`src/rtl/timer_counter_if.sv`:
```
// Bus bundle between the system bridge and one timer_counter instance.
//   Sel    : chip-select for this instance
//   Addr   : byte address; the timer decodes only Addr[3:2]
//   WE     : write strobe
//   ByteEn : byte lanes to write
//   Din    : write data from the CPU
//   Dout   : combinational read data back to the CPU
//   IRQ    : interrupt request toward HWInt
// The master modport is the bridge/CPU side; the slave modport is the timer.
interface timer_counter_if;
  logic        Sel;
  logic [31:0] Addr;
  logic        WE;
  logic [3:0]  ByteEn;
  logic [31:0] Din;
  logic [31:0] Dout;
  logic        IRQ;

  modport master (
    output Sel,
    output Addr,
    output WE,
    output ByteEn,
    output Din,
    input  Dout,
    input  IRQ
  );

  modport slave (
    input  Sel,
    input  Addr,
    input  WE,
    input  ByteEn,
    input  Din,
    output Dout,
    output IRQ
  );
endinterface

```
`src/rtl/timer_counter.sv`:
```
// Memory-mapped 32-bit down-counting timer with one-shot and auto-reload modes.
//   clk   : system clock, rising edge
//   reset : asynchronous active-low reset
//   bus   : timer_counter_if.slave (Sel, Addr, WE, ByteEn, Din in; Dout, IRQ out)
// Register map (Addr[3:2]): 0 CTRL {IM, Mode[1:0], Enable}, 1 PRESET, 2 COUNT (read-only),
// 3 reserved (reads 0). IRQ = IM & irq_flag.
module timer_counter #(
  parameter logic [31:0] RESET_PRESET = 32'd0
) (
  input logic            clk,
  input logic            reset,
  timer_counter_if.slave bus
);

  typedef enum logic [1:0] {StIdle, StLoad, StCnt, StInt} state_e;

  localparam logic [1:0] RegCtrl   = 2'd0;
  localparam logic [1:0] RegPreset = 2'd1;
  localparam logic [1:0] RegCount  = 2'd2;

  state_e      state_q, state_d;
  logic [3:0]  ctrl_q, ctrl_d;
  logic [31:0] preset_q, preset_d;
  logic [31:0] count_q, count_d;
  logic        irq_flag_q, irq_flag_d;

  logic [1:0]  reg_idx;
  logic        wr_en, wr_ctrl, wr_preset;
  logic        enable, auto_reload, irq_mask;
  logic        fsm_load, fsm_dec, fsm_expire, fsm_clr_en, fsm_clr_irq;
  logic        unused_addr;

  function automatic logic [31:0] merge_bytes(input logic [31:0] old_val,
                                              input logic [31:0] new_val,
                                              input logic [3:0]  be);
    logic [31:0] res;
    for (int i = 0; i < 4; i++) begin
      res[8*i +: 8] = be[i] ? new_val[8*i +: 8] : old_val[8*i +: 8];
    end
    return res;
  endfunction

  assign reg_idx     = bus.Addr[3:2];
  assign unused_addr = ^{bus.Addr[31:4], bus.Addr[1:0]};
  assign wr_en       = bus.Sel & bus.WE & (bus.ByteEn != 4'd0);
  assign wr_ctrl     = wr_en & (reg_idx == RegCtrl);
  assign wr_preset   = wr_en & (reg_idx == RegPreset);

  assign enable      = ctrl_q[0];
  // Mode 1x behaves like one-shot, so only 01 selects auto-reload.
  assign auto_reload = (ctrl_q[2:1] == 2'b01);
  assign irq_mask    = ctrl_q[3];

  // State register
  always_ff @(posedge clk or negedge reset) begin
    if (!reset) begin
      state_q <= StIdle;
    end else begin
      state_q <= state_d;
    end
  end

  // Next-state logic
  always_comb begin
    state_d = state_q;
    unique case (state_q)
      StIdle: if (enable) state_d = StLoad;
      StLoad: state_d = StCnt;
      StCnt: begin
        if (!enable) begin
          state_d = StIdle;
        end else if (count_q <= 32'd1) begin
          state_d = StInt;
        end
      end
      StInt: state_d = auto_reload ? StLoad : StIdle;
      default: state_d = StIdle;
    endcase
  end

  // FSM outputs: control strobes for the datapath
  always_comb begin
    fsm_load    = 1'b0;
    fsm_dec     = 1'b0;
    fsm_expire  = 1'b0;
    fsm_clr_en  = 1'b0;
    fsm_clr_irq = 1'b0;
    unique case (state_q)
      StIdle: ;
      StLoad: fsm_load = 1'b1;
      StCnt: begin
        if (enable) begin
          fsm_dec    = (count_q > 32'd1);
          fsm_expire = (count_q <= 32'd1);
        end
      end
      StInt: begin
        fsm_clr_en  = ~auto_reload;
        // Leaving INT in auto-reload makes irq_flag a one-cycle pulse.
        fsm_clr_irq = auto_reload;
      end
      default: ;
    endcase
  end

  // Datapath next-state
  always_comb begin
    ctrl_d     = ctrl_q;
    preset_d   = preset_q;
    count_d    = count_q;
    irq_flag_d = irq_flag_q;

    if (fsm_clr_en) begin
      ctrl_d[0] = 1'b0;
    end
    // A CTRL write overrides the FSM's one-shot Enable clear.
    if (wr_ctrl && bus.ByteEn[0]) begin
      ctrl_d = bus.Din[3:0];
    end

    if (wr_preset) begin
      preset_d = merge_bytes(preset_q, bus.Din, bus.ByteEn);
    end

    if (fsm_load) begin
      count_d = preset_q;
    end else if (fsm_dec) begin
      count_d = count_q - 32'd1;
    end else if (fsm_expire) begin
      count_d = 32'd0;
    end

    if (fsm_clr_irq || wr_ctrl || wr_preset) begin
      irq_flag_d = 1'b0;
    end
    // Setting the flag takes priority over any clear in the same cycle.
    if (fsm_expire) begin
      irq_flag_d = 1'b1;
    end
  end

  always_ff @(posedge clk or negedge reset) begin
    if (!reset) begin
      ctrl_q     <= 4'd0;
      preset_q   <= RESET_PRESET;
      count_q    <= 32'd0;
      irq_flag_q <= 1'b0;
    end else begin
      ctrl_q     <= ctrl_d;
      preset_q   <= preset_d;
      count_q    <= count_d;
      irq_flag_q <= irq_flag_d;
    end
  end

  // Read mux
  always_comb begin
    bus.Dout = 32'd0;
    if (bus.Sel) begin
      unique case (reg_idx)
        RegCtrl:   bus.Dout = {28'd0, ctrl_q};
        RegPreset: bus.Dout = preset_q;
        RegCount:  bus.Dout = count_q;
        default:   bus.Dout = 32'd0;
      endcase
    end
  end

  assign bus.IRQ = irq_mask & irq_flag_q;

endmodule

```
`src/flat_wrapper.sv`:
```
// flat-port wrapper written by rule: the top's interface ports become plain ports
module timer_counter_flat 
#(
  parameter logic [31:0] RESET_PRESET = 32'd0
)
  (clk, reset, bus_Sel, bus_Addr, bus_WE, bus_ByteEn, bus_Din, bus_Dout, bus_IRQ);
  timer_counter_if bus_i ();
  input logic clk;
  input logic reset;
  input wire logic [$bits(bus_i.Sel)-1:0] bus_Sel;
  input wire logic [$bits(bus_i.Addr)-1:0] bus_Addr;
  input wire logic [$bits(bus_i.WE)-1:0] bus_WE;
  input wire logic [$bits(bus_i.ByteEn)-1:0] bus_ByteEn;
  input wire logic [$bits(bus_i.Din)-1:0] bus_Din;
  output wire logic [$bits(bus_i.Dout)-1:0] bus_Dout;
  output wire logic [$bits(bus_i.IRQ)-1:0] bus_IRQ;
  assign bus_i.Sel = bus_Sel;
  assign bus_i.Addr = bus_Addr;
  assign bus_i.WE = bus_WE;
  assign bus_i.ByteEn = bus_ByteEn;
  assign bus_i.Din = bus_Din;
  assign bus_Dout = bus_i.Dout;
  assign bus_IRQ = bus_i.IRQ;
  timer_counter #(.RESET_PRESET(RESET_PRESET)) u_core (.clk(clk), .reset(reset), .bus(bus_i));
endmodule
```
`config.mk`:
```
export PLATFORM = asap7
export DESIGN_NAME = timer_counter_flat
export DESIGN_NICKNAME = d
export VERILOG_FILES = /design/src/rtl/timer_counter_if.sv /design/src/rtl/timer_counter.sv /design/src/flat_wrapper.sv
export SDC_FILE = /design/constraint.sdc
export NUM_CORES = 1
export LEC_CHECK = 0
export ABC_AREA = 1
export BUFFER_PORTS_ARGS = -buffer_cell BUFx4_ASAP7_75t_R
export CORE_MARGIN = 1.2
export CORE_UTILIZATION = 52
export CORNER = TC
export DETAILED_ROUTE_END_ITERATION = 8
export PLACE_DENSITY = 0.87
export RECOVER_POWER = 25
export SLEW_MARGIN = 20
export SYNTH_ARGS = -nofsm -noshare
export SYNTH_HDL_FRONTEND = slang
export SYNTH_SLANG_ARGS = --single-unit
```
`constraint.sdc`:
```
# times in ps, capacitances in fF
create_clock -name clk -period 270 [get_ports clk]
set_input_delay 54 -clock clk [delete_from_list [all_inputs] [get_ports clk]]
set_output_delay 54 -clock clk [all_outputs]
set_load 2 [all_outputs]
```
# After elaboration in Yosys (flattened, before gate mapping)
# Cells that the tools add are included.
# word_totals
in_bits	72
latch_bits	0
register_bits	71
mem_bits_rw	0
mem_count	0
output_inout_bits	33
wordCells	61
rom_bits	0
# classes
n_shift	0
n_reduce_logical	14
div_mod_pow	0
mux	21
addsub	1
magnitude_cmp	2
n_mul	0
bitwise	6
eq_ne	8
# ops
op	count
32-bit two-way mux	4
32-bit one-hot mux with 3 select lines	1
32-bit by 1-bit > comparator with 1-bit output, second input constant	1
32-bit by 1-bit <= comparator with 1-bit output, second input constant	1
32-bit by 1-bit subtractor with 32-bit output, second input constant	1
1-bit two-way mux	12
2-bit AND reduction	5
2-bit one-hot mux with 4 select lines	1
2-bit by 1-bit equality test with 1-bit output, second input constant	3
2-bit equality test, second input constant	3
2-bit two-way mux	3
1-bit bitwise AND	5
2-bit zero test	2
2-bit nonzero test	2
4-bit nonzero test	1
3-bit inequality test, second input constant	1
3-bit nonzero test	1
1-bit logical OR	2
2-bit by 1-bit inequality test with 1-bit output, second input constant	1
1-bit logical AND	1
1-bit inverter	1

# Depth between registers and ports, before layout
# Gate-level depths: netlist of run 1.
# logic_depth
word_depth	7
mapped_depth	9

# Worst setup path after synthesis of run 1
# Ideal clock, no wire load.
# synth_path
path_type	register -> register
start	register u_core.count_q[16]
end	register u_core.count_q[1]
setup_ps	22.5
required_time_ps	247.5
setup_slack_ps	-20.8
t_arrival_ps	268.2
n_path_buf	1
path_stages_with_launch	9
cell_sequence	DFFASRHQNx1 NAND2x2 NOR2x2 NAND2x2 NOR2x2 AOI21x1 INVx5 BUFx12f OAI21x1
# synth_between
elab_chain_cells	5
word_cells_on_any_way	9
classes_between	2 x order compare; 6 x mux; 1 x reduce/logical
# synth_rtl
item	line	source
from (decl)	timer_counter.sv:24	logic [31:0] count_q, count_d;
from (signal assigned)	timer_counter.sv:151	count_q <= count_d;
32-bit by 1-bit > comparator with 1-bit output	timer_counter.sv:93	fsm_dec = (count_q > 32'd1);
1-bit two-way mux	timer_counter.sv:92	if (enable) begin
1-bit two-way mux	timer_counter.sv:88	unique case (state_q)
32-bit two-way mux	timer_counter.sv:127	end else if (fsm_dec) begin
32-bit two-way mux	timer_counter.sv:125	if (fsm_load) begin
# Several ways; a longest one is shown, not always the timed one.
# A chain may end at the register's enable or synchronous reset.

# Worst setup path after layout of run 1
# layout_path
start	register u_core.count_q[19]
end	output port bus_Dout[19]
# layout_between
elab_chain_cells	2
# layout_rtl
item	line	source
32-bit one-hot mux with 3 select lines	timer_counter.sv:160	unique case (reg_idx)
32-bit two-way mux	timer_counter.sv:159	if (bus.Sel) begin
to (decl)	flat_wrapper.sv:15	output wire logic [$bits(bus_i.Dout)-1:0] bus_Dout;
# Every way passes these cells.

==> flow_summary.json, run 1 <==
{
  "drt_iter0_drc": 222,
  "clk_latency_ps": 64,
  "grt_pass1_vias": 6502,
  "cts.sinks": 71,
  "yosysWarnings": 1,
  "fin_cells": 984,
  "async_reset_ff_share_pct": 100.0,
  "power.internal_w": 0.001249,
  "area_delta_synth_final_pct": 43.23,
  "yosysSeqAreaShare_pct": 35.14,
  "finalMaxSlewViolations": 72,
  "cap_violations": 0,
  "seqPwrFrac_pct": 19.0,
  "ioPinCount": 105,
  "cellPowerDensity_nw_per_um2": 21010,
  "slowest_stage": "DFFASRHQNx1",
  "die_h_um": 14.54,
  "routabilityCongestion": 0.6014,
  "clk_root_buffer_cell": "BUFx4",
  "finClkSkew_ps": 5.029,
  "synth_ff_type": "DFFASRHQNx1",
  "timing.hold.ws_ps": 18.76,
  "hold_viol": 0,
  "swShare_pct": 45.81,
  "slowest_delay_ps": 68,
  "peakVddDrop_uv": 6958,
  "std_cell_rows": 44,
  "hpwlAfterDp_mm": 1.339,
  "status": "finished, violations left",
  "place_inst": 850,
  "finalWorstSetupSlack_ps": -19.15,
  "cts_buffers": 9,
  "switchingPower_w": 0.001056,
  "grt_start_max_net_pins": 72,
  "worstPathMaxFanout": 3,
  "reg2reg_slack_ps": -15,
  "synthTopCellsByCount": "INVx1, DFFASRHQNx1, NAND2x1",
  "hold_path.class": "in -> reg",
  "grt-ovfl-total": 0,
  "yosys.area.top_type": "DFFASRHQNx1",
  "drive_above_1_share_pct": 48.55,
  "dieArea_um2": 211.3,
  "post-route-period-util_pct": 107.1,
  "fin_setup_tns_ps": -610.9,
  "setup_viol_count_final": 63,
  "dr_total_vias": 7400,
  "worst_r2r_path_depth": 9,
  "start_util_pct": 53.54,
  "tightest_slew_ps": 336.0,
  "worst-path-buf-inv": 3,
  "ant_nets": 0,
  "clock_power_share_pct": 9.6,
  "reg2reg_from": "u_core.count_q[3]",
  "die_w_um": 14.54,
  "yosys.area.top_type_share_pct": 35.14,
  "critPathKind": "reg -> out",
  "crit_path_end_kind": "output pin",
  "clock.fmax_ghz": 3.458,
  "worstPathRequired_ps": 216,
  "syn_area_per_cell_um2": 0.1309,
  "path_clk_slew_ps": 22,
  "port_buffers": 74,
  "p_leak_nw": 100.7,
  "min_from": "bus_Din[0]",
  "hold_end": "u_core.ctrl_q[0]",
  "syn_inst": 585,
  "h-tree-depth": 3,
  "synth_seq_cells": 71,
  "n_antenna_cell": 0,
  "coreArea_um2": 143.1,
  "cts_hold_buf": 0,
  "synth_area_leaders": "DFFASRHQNx1, OAI21x1, NAND2x1",
  "critPathTopFamily": "flip-flops",
  "combPwrFrac_pct": 71.4,
  "grt_pass1_wl_mm": 3.410,
  "wl_per_cell_um": 2.559,
  "synth.most_common_cell": "INVx1",
  "wl_mm": 2.518,
  "violations": "slew limit, setup timing",
  "route.detailed.drc": 0,
  "pre_cts_ws_ps": -15.74,
  "first_pass_iters": 4,
  "startpoint_type": "flip-flop",
  "fin_util_pct": 76.68,
  "holdPathStages": 2,
  "cp_cell_sequence": "BUFx3, INVx3, AO22x2, AND2x2, BUFx6f",
  "cts_tree": "built",
  "rsz0062_at_grt": "true",
  "period_needed_ps": 289.2,
  "synth_cell_type_count": 27,
  "r2r-end": "u_core.count_q[2]",
  "cts.path.max_buffers": 2,
  "viasPerCell": 7.520,
  "netlist_area_um2": 76.59,
  "cp.arrival_ps": 235,
  "max_slew_margin_pct": -5.007,
  "crit_start": "u_core.count_q[19]",
  "grtUsageTotal_pct": 12.75,
  "fin_nets": 966
}
## metal layers
layer  up-vias  GRT usage [%]  routed length (µm)
M1        2473              -                   -
M2        3872          25.58                 668
M3         900          29.10                1307
M4         153          2.581                 390
M5           2          4.080                 152
M6           0              0                   0
M7           -              0                   0
## how the worst max path moves through the flow
stage	end	slack (ps)	cells after the start
after floorplan	u_core.count_q[29]	-19	8
after global placement	u_core.preset_q[17]	-10	8
after detailed placement	u_core.preset_q[26]	-16	8
after CTS	bus_Dout[17]	-12	5
after global routing	bus_Dout[12]	-22	5
final	bus_Dout[19]	-19	5
## state kept, by name, summed over array words and instances, names as in the netlist
name	flops
u_core.count_q	32
u_core.preset_q	32
u_core.ctrl_q	4
u_core.state_q	2
u_core.irq_flag_q	1
## power groups by stage
stage	Clock [W]	Sequential [W]	Combinational (W)
floorplan	0	0.000480	0.000876
finish	0.000221	0.000438	0.00165
detailed placement	0	0.000464	0.00114
global placement	0	0.000462	0.00112
global route	0.000228	0.000441	0.00168
CTS	0.000216	0.000432	0.00142
## area by class of cell
cell class,count,area [µm²]
clock buffers,13,1.648
fillers,488,33.36
inverters,81,4.461
multi-input cells,403,45.27
flip-flops and latches,71,26.91
well taps,88,2.566
tie cells,71,3.106
repair buffers,255,25.49
repair inverters,2,0.2479
## placed cells by master, fill, tap and decap left out, drive strengths merged
master | synthesis | layout
AND2 | 50 | 50
AO21 | 36 | 36
AND3 | 42 | 42
OAI21 | 48 | 48
NOR3 | 10 | 10
XOR2 | 16 | 16
INV | 81 | 83
AOI22 | 31 | 31
AOI21 | 4 | 4
NOR2 | 48 | 48
AO22 | 32 | 32
NAND3 | 1 | 1
DFFASRHQN | 71 | 71
BUF | 29 | 268
OR3 | 2 | 2
AND4 | 4 | 4
NAND2 | 74 | 74
OA21 | 5 | 5
TIEHI | 1 | 71
## timing repair
action,CTS,global route
pin swaps,5,14
setup endpoints to repair,36,65
setup buffers,82,34
cloned,1,4
gates resized for setup,122,45
## per-stage QoR
stage | area [µm²] | total power, W
after floorplan | 79.71 | 0.001357
after global placement | 93.11 | 0.001583
after detailed placement | 93.11 | 0.001608
after CTS | 104.6 | 0.002065
after global routing | 109.7 | 0.002345
final | 109.7 | 0.002304
## kinds of logic (layout without fill, tap and decap cells)
| kind of cell | Yosys count | after routing | synth area share, % |
|---|---|---|---|
| compound gates | 156 | 156 | 24.08 |
| other cells | 1 | 71 | 0.05711 |
| simple gates | 231 | 231 | 29.11 |
| flops | 71 | 71 | 35.14 |
| xor+xnor | 16 | 16 | 3.350 |
| buf+inv | 110 | 351 | 8.262 |
Note: power is estimated with default switching activity, not from simulation.
==> run 2, diff against run 1 <==
--- a/config.mk
+++ b/config.mk
@@ -5,10 +5,10 @@
 export SDC_FILE = /design/constraint.sdc
 export NUM_CORES = 1
 export LEC_CHECK = 0
-export ABC_AREA = 1
-export BUFFER_PORTS_ARGS = -buffer_cell BUFx4_ASAP7_75t_R
+export BUFFER_PORTS_ARGS = -buffer_cell BUFx3_ASAP7_75t_R
+export CORE_ASPECT_RATIO = 0.9
 export CORE_MARGIN = 1.2
-export CORE_UTILIZATION = 52
+export CORE_UTILIZATION = 51
 export CORNER = TC
 export DETAILED_ROUTE_END_ITERATION = 8
 export PLACE_DENSITY = 0.87
==> flow_summary.json, run 2 <==
{
  "status": "finished, violations left",
  "violations": "setup timing",
  "yosysSeqAreaShare_pct": 40.03,
  "cellPowerDensity_nw_per_um2": 20400,
  "startpoint_type": "flip-flop",
  "swShare_pct": 38.26,
  "final_common_cell": "BUFx3",
  "reg2reg_slack_ps": -19,
  "drive_above_1_share_pct": 43.21,
  "min_from": "bus_Din[21]",
  "worst_r2r_path_depth": 6,
  "start_util_pct": 53.02,
  "switchingPower_w": 0.0007098,
  "post-route-period-util_pct": 107.1,
  "crit_path_end_kind": "output pin",
  "clk_latency_ps": 64,
  "yosys.area.top_type": "DFFASRHQNx1",
  "holdPathStages": 2,
  "cts.sinks": 71,
  "async_reset_ff_share_pct": 100.0,
  "tightest_slew_ps": 142.4,
  "seqPwrFrac_pct": 30.8,
  "synth.most_common_cell": "DFFASRHQNx1",
  "ant_nets": 0,
  "n_antenna_cell": 0,
  "slowest_stage": "DFFASRHQNx1",
  "critPathKind": "reg -> out",
  "grtUsageTotal_pct": 10.31,
  "max_slew_margin_pct": 55.51,
  "worst-path-buf-inv": 1,
  "top_regs": "u_core.count_q x32, u_core.preset_q x32, u_core.ctrl_q x4",
  "wl_mm": 1.724,
  "critPathTopFamily": "flip-flops",
  "first_pass_iters": 5,
  "grt-ovfl-total": 0,
  "synth_ff_type": "DFFASRHQNx1",
  "die_h_um": 13.29,
  "final_area_um2": 90.94,
  "fin_nets": 796,
  "std_cell_rows": 39,
  "viasPerCell": 7.209,
  "grt_start_max_net_pins": 32,
  "clk_root_buffer_cell": "BUFx4",
  "clock.fmax_ghz": 3.459,
  "drt_iter0_drc": 137,
  "dieArea_um2": 192.8,
  "die_w_um": 14.50,
  "h-tree-depth": 3,
  "area_delta_synth_final_pct": 35.26,
  "yosysWarnings": 1,
  "finalMaxSlewViolations": 0,
  "cp_common_cell": "AND2x2",
  "synthTopCellsByCount": "DFFASRHQNx1, AO21x1, AND2x2",
  "routabilityCongestion": 0.5935,
  "cts_tree": "built",
  "synth_area_leaders": "DFFASRHQNx1, OAI22x1, AO21x1",
  "power.internal_w": 0.001145,
  "reg2reg_from": "u_core.count_q[6]",
  "fin_setup_tns_ps": -360.5,
  "worstPathMaxFanout": 2,
  "finalWorstSetupSlack_ps": -19.08,
  "cts.path.max_buffers": 2,
  "route.detailed.drc": 0,
  "hold_path.class": "in -> reg",
  "layout_common_cells": "BUFx3, DFFASRHQNx1, TIEHIx1, AO21x1, AND2x2",
  "period_needed_ps": 289.1,
  "coreArea_um2": 126.8,
  "grt_pass1_wl_mm": 2.610,
  "syn_inst": 489,
  "cap_violations": 0,
  "synth_cell_type_count": 30,
  "dr_total_vias": 5818,
  "slowest_delay_ps": 66,
  "place_area_um2": 82.36,
  "crit_cells": 5,
  "grt_pass1_vias": 5315,
  "ioPinCount": 105,
  "syn_area_per_cell_um2": 0.1375,
  "cts_buffers": 9,
  "hold_viol": 0,
  "hold_end": "u_core.preset_q[21]",
  "synth_seq_cells": 71,
  "netlist_area_um2": 67.23,
  "p_leak_nw": 75.37,
  "worstPathRequired_ps": 216,
  "peakVddDrop_uv": 6484,
  "finClkSkew_ps": 4.147,
  "clock_power_share_pct": 12.7,
  "wl_per_cell_um": 2.136,
  "rsz0062_at_grt": "true",
  "cp_cell_sequence": "AND2x2, AO21x1, OAI22x1, AND2x2, BUFx3",
  "setup_viol_count_final": 33,
  "yosys.area.top_type_share_pct": 40.03,
  "path_clk_slew_ps": 24,
  "combPwrFrac_pct": 56.5,
  "r2r-end": "u_core.count_q[29]",
  "cp.arrival_ps": 235,
  "hpwlAfterDp_mm": 1.193,
  "port_buffers": 74
}
[run 2: changes by cell type in the layout (fill, tap and decap cells not counted), sizes merged, moves of 10 or more]
cell / delta
XOR2: -12
NAND2: -64
AND3: -24
AND4: +20
OAI22: +41
BUF: -59
AOI22: -30
INV: -35
AO22: -32
NOR3: -10
AO32: +16
AO21: +30
AND5: +16
OAI21: -31
[run 2: what timing repair did]
| action | CTS | global route |
|---|---|---|
| pin swaps | 15 | 16 |
| gates resized for setup | 17 | 27 |
| setup endpoints to repair | 32 | 60 |
| hold buffers | 1 | 0 |
| endpoints found under the hold margin | 23 | 0 |
| setup buffers | 22 | 30 |
| gates cloned | 2 | 0 |
[run 2: power by group through the flow]
stage | registers (W) | clock network, W | logic (W)
floorplan | 0.000596 | 0 | 0.000616
detailed placement | 0.000579 | 0 | 0.000846
CTS | 0.000568 | 0.000235 | 0.000922
finish | 0.000571 | 0.000236 | 0.00105
global route | 0.000578 | 0.000246 | 0.00108
global placement | 0.000576 | 0 | 0.000831
[run 2: cell type report]
type,instances,area [µm²]
multi-input cells,330,35.43
clock inverters,3,0.2624
repair buffers,196,19.26
clock buffers,13,1.677
inverters,45,2.012
fillers,594,35.87
well taps,78,2.274
flip-flops and latches,71,26.91
tie cells,71,3.106
[run 2: worst reg2reg max path, delay by kind of cell, from the launching register on]
family          cells  stage delay [ps]
simple gates        2              101
compound gates      3               86
flops               1               68
buf+inv             1               30
[run 2: worst max-delay path by stage]
stage	startpoint	endpoint	slack [ps]
6_report	u_core.preset_q[1]	bus_Dout[1]	-19
5_1_grt	u_core.preset_q[1]	bus_Dout[1]	-26
4_1_cts	u_core.preset_q[1]	bus_Dout[1]	-16
3_5_place_dp	u_core.count_q[8]	u_core.count_q[19]	-9
3_3_place_gp	u_core.count_q[8]	u_core.count_q[19]	-6
2_1_floorplan	u_core.count_q[1]	u_core.count_q[29]	-15
[run 2: per-stage QoR]
step,std cells,power (W),util (%),hold WS [ps],setup slack (ps)
after floorplan,559,0.001212,-,32.84,-15.16
after global placement,737,0.001407,64.95,63.85,-5.699
after detailed placement,737,0.001425,64.95,64.65,-8.905
after CTS,778,0.001724,68.84,5.231,-15.80
after global routing,807,0.001906,71.71,1.768,-25.56
final,807,0.001855,71.71,5.689,-19.08
[run 2: cell families after synthesis]
| logic type | count (synthesis) | share of synthesized area, % |
|---|---|---|
| AND/OR/NAND/NOR | 161 | 22.49 |
| buffers and inverters | 87 | 8.371 |
| XOR/XNOR | 5 | 1.193 |
| AO/OA/AOI/OAI | 164 | 27.85 |
| other | 1 | 0.06506 |
| flip-flops | 71 | 40.03 |
[run 2: routing by layer]
metal | part of all wire (%) | GRT usage [%] | wire length (µm)
M2 | 31 | 23.20 | 537
M3 | 52 | 21.22 | 888
M4 | 14 | 2.796 | 245
M5 | 3.1 | 3.074 | 53
M6 | 0 | 0 | 0
M7 | 0 | 0 | 0
==> run 3, diff against run 2 <==
--- a/config.mk
+++ b/config.mk
@@ -5,10 +5,11 @@
 export SDC_FILE = /design/constraint.sdc
 export NUM_CORES = 1
 export LEC_CHECK = 0
+export ABC_AREA = 1
 export BUFFER_PORTS_ARGS = -buffer_cell BUFx3_ASAP7_75t_R
 export CORE_ASPECT_RATIO = 0.9
 export CORE_MARGIN = 1.2
-export CORE_UTILIZATION = 51
+export CORE_UTILIZATION = 52
 export CORNER = TC
 export DETAILED_ROUTE_END_ITERATION = 8
 export PLACE_DENSITY = 0.87
==> flow_summary.json, run 3 (synthesized netlist as in run 1, its figures left out) <==
{
  "worst_r2r_path_depth": 10,
  "dr_total_vias": 7514,
  "grt_pass1_wl_mm": 3.440,
  "min_from": "bus_Din[2]",
  "wl_mm": 2.654,
  "path_clk_slew_ps": 26,
  "grt-ovfl-total": 0,
  "status": "finished, violations left",
  "finalMaxSlewViolations": 72,
  "first_pass_iters": 4,
  "max_slew_margin_pct": -6.166,
  "hold_path.class": "in -> reg",
  "crit_path_end_kind": "output pin",
  "setup_viol_count_final": 58,
  "grt_start_max_net_pins": 72,
  "startpoint_type": "flip-flop",
  "coreArea_um2": 144.5,
  "cellPowerDensity_nw_per_um2": 21610,
  "worst-path-buf-inv": 3,
  "finClkSkew_ps": 5.365,
  "clk_latency_ps": 65,
  "violations": "slew limit, setup timing",
  "grt_pass1_vias": 6366,
  "viasPerCell": 7.605,
  "cp.arrival_ps": 239,
  "cts.path.max_buffers": 2,
  "cap_violations": 0,
  "fin_cells": 988,
  "critPathKind": "reg -> out",
  "area_delta_synth_final_pct": 42.39,
  "post-route-period-util_pct": 108.4,
  "die_h_um": 13.91,
  "slowest_delay_ps": 68,
  "holdPathStages": 2,
  "h-tree-depth": 3,
  "tightest_slew_ps": 339.7,
  "reg2reg_slack_ps": -21,
  "fin_nets": 972,
  "peakVddDrop_uv": 8069,
  "clock.fmax_ghz": 3.416,
  "timing.hold.ws_ps": 9.997,
  "routabilityCongestion": 0.6124,
  "p_leak_nw": 99.17,
  "place_inst": 850,
  "reg2reg_from": "u_core.count_q[11]",
  "worstPathRequired_ps": 216,
  "slowest_stage": "DFFASRHQNx1",
  "hold_end": "u_core.ctrl_q[2]",
  "cp_cell_sequence": "BUFx3, INVx2, AO22x1, OA21x2, BUFx3",
  "fin_util_pct": 75.46,
  "wl_per_cell_um": 2.686,
  "layout_common_cells": "BUFx3, DFFASRHQNx1, TIEHIx1, OAI21x1, AND2x2",
  "std_cell_rows": 42,
  "cts_buffers": 9,
  "r2r-end": "u_core.count_q[26]",
  "cp_common_cell": "BUFx3",
  "worstPathMaxFanout": 2,
  "start_util_pct": 53.00,
  "port_buffers": 74,
  "critPathTopFamily": "flip-flops",
  "cts_hold_buf": 0,
  "hold_viol": 0,
  "n_antenna_cell": 0,
  "finalWorstSetupSlack_ps": -22.75,
  "drive_above_1_share_pct": 48.45,
  "dieArea_um2": 211.4,
  "cts.sinks": 71,
  "ant_nets": 0,
  "die_w_um": 15.19,
  "clk_root_buffer_cell": "BUFx4",
  "route.detailed.drc": 0,
  "rsz0062_at_grt": "true",
  "crit_cells": 5,
  "cts_tree": "built",
  "grtUsageTotal_pct": 12.96,
  "ioPinCount": 105,
  "drt_iter0_drc": 188,
  "final_common_cell": "BUFx3",
  "period_needed_ps": 292.8,
  "top_regs": "u_core.count_q x32, u_core.preset_q x32, u_core.ctrl_q x4",
  "hpwlAfterDp_mm": 1.345
}
## run 3: routing by layer
layer / GRT usage [%] / routed length (µm) / vias to the layer above
M1: - / - / 2487
M4: 3.906 / 437 / 142
M2: 27.29 / 736 / 3898
M3: 28.51 / 1335 / 983
M6: 0 / 4 / 0
M5: 3.021 / 140 / 4
M7: 0 / 0 / -
## run 3: metrics by stage
stage / setup TNS (ps) / instance area (µm²) / setup WS [ps] / total power, W
6_report: -729.0 / 109.1 / -22.75 / 0.002357
5_1_grt: -941.6 / 109.1 / -25.28 / 0.002394
4_1_cts: -201.2 / 103.3 / -11.70 / 0.002055
3_5_place_dp: -4.048 / 92.32 / -2.031 / 0.001611
3_3_place_gp: 0 / 92.32 / 0.5565 / 0.001591
2_1_floorplan: -348.1 / 79.71 / -19.14 / 0.001357
## run 3: worst max path at each step
stage	start	slack [ps]	end
floorplan	u_core.count_q[23]	-19	u_core.count_q[29]
global placement	bus_Addr[3]	0.6	bus_Dout[23]
detailed placement	bus_Addr[3]	-2	bus_Dout[23]
CTS	u_core.count_q[19]	-12	bus_Dout[19]
global route	u_core.count_q[2]	-25	bus_Dout[2]
finish	u_core.count_q[3]	-23	bus_Dout[3]
## run 3: what timing repair did
item | in CTS | in global routing
pin swaps | 1 | 26
resized for setup | 70 | 49
setup buffers | 83 | 41
gates cloned | 0 | 2
endpoints found under the setup margin | 32 | 65
## run 3: power by group
group          internal [W]  switching [W]  total [W]
Clock              0.000115       0.000114   0.000229
Sequential         0.000384      0.0000562   0.000441
Combinational      0.000769       0.000918    0.00169
## run 3: layout make-up
type | instances | area [µm²]
multi-input cells | 403 | 45.10
flip-flops and latches | 71 | 26.91
fillers | 497 | 35.46
tie cells | 71 | 3.106
repair buffers | 262 | 25.17
clock inverters | 2 | 0.1458
clock buffers | 13 | 1.648
inverters | 81 | 4.432
repair inverters | 1 | 0.1021
well taps | 84 | 2.449
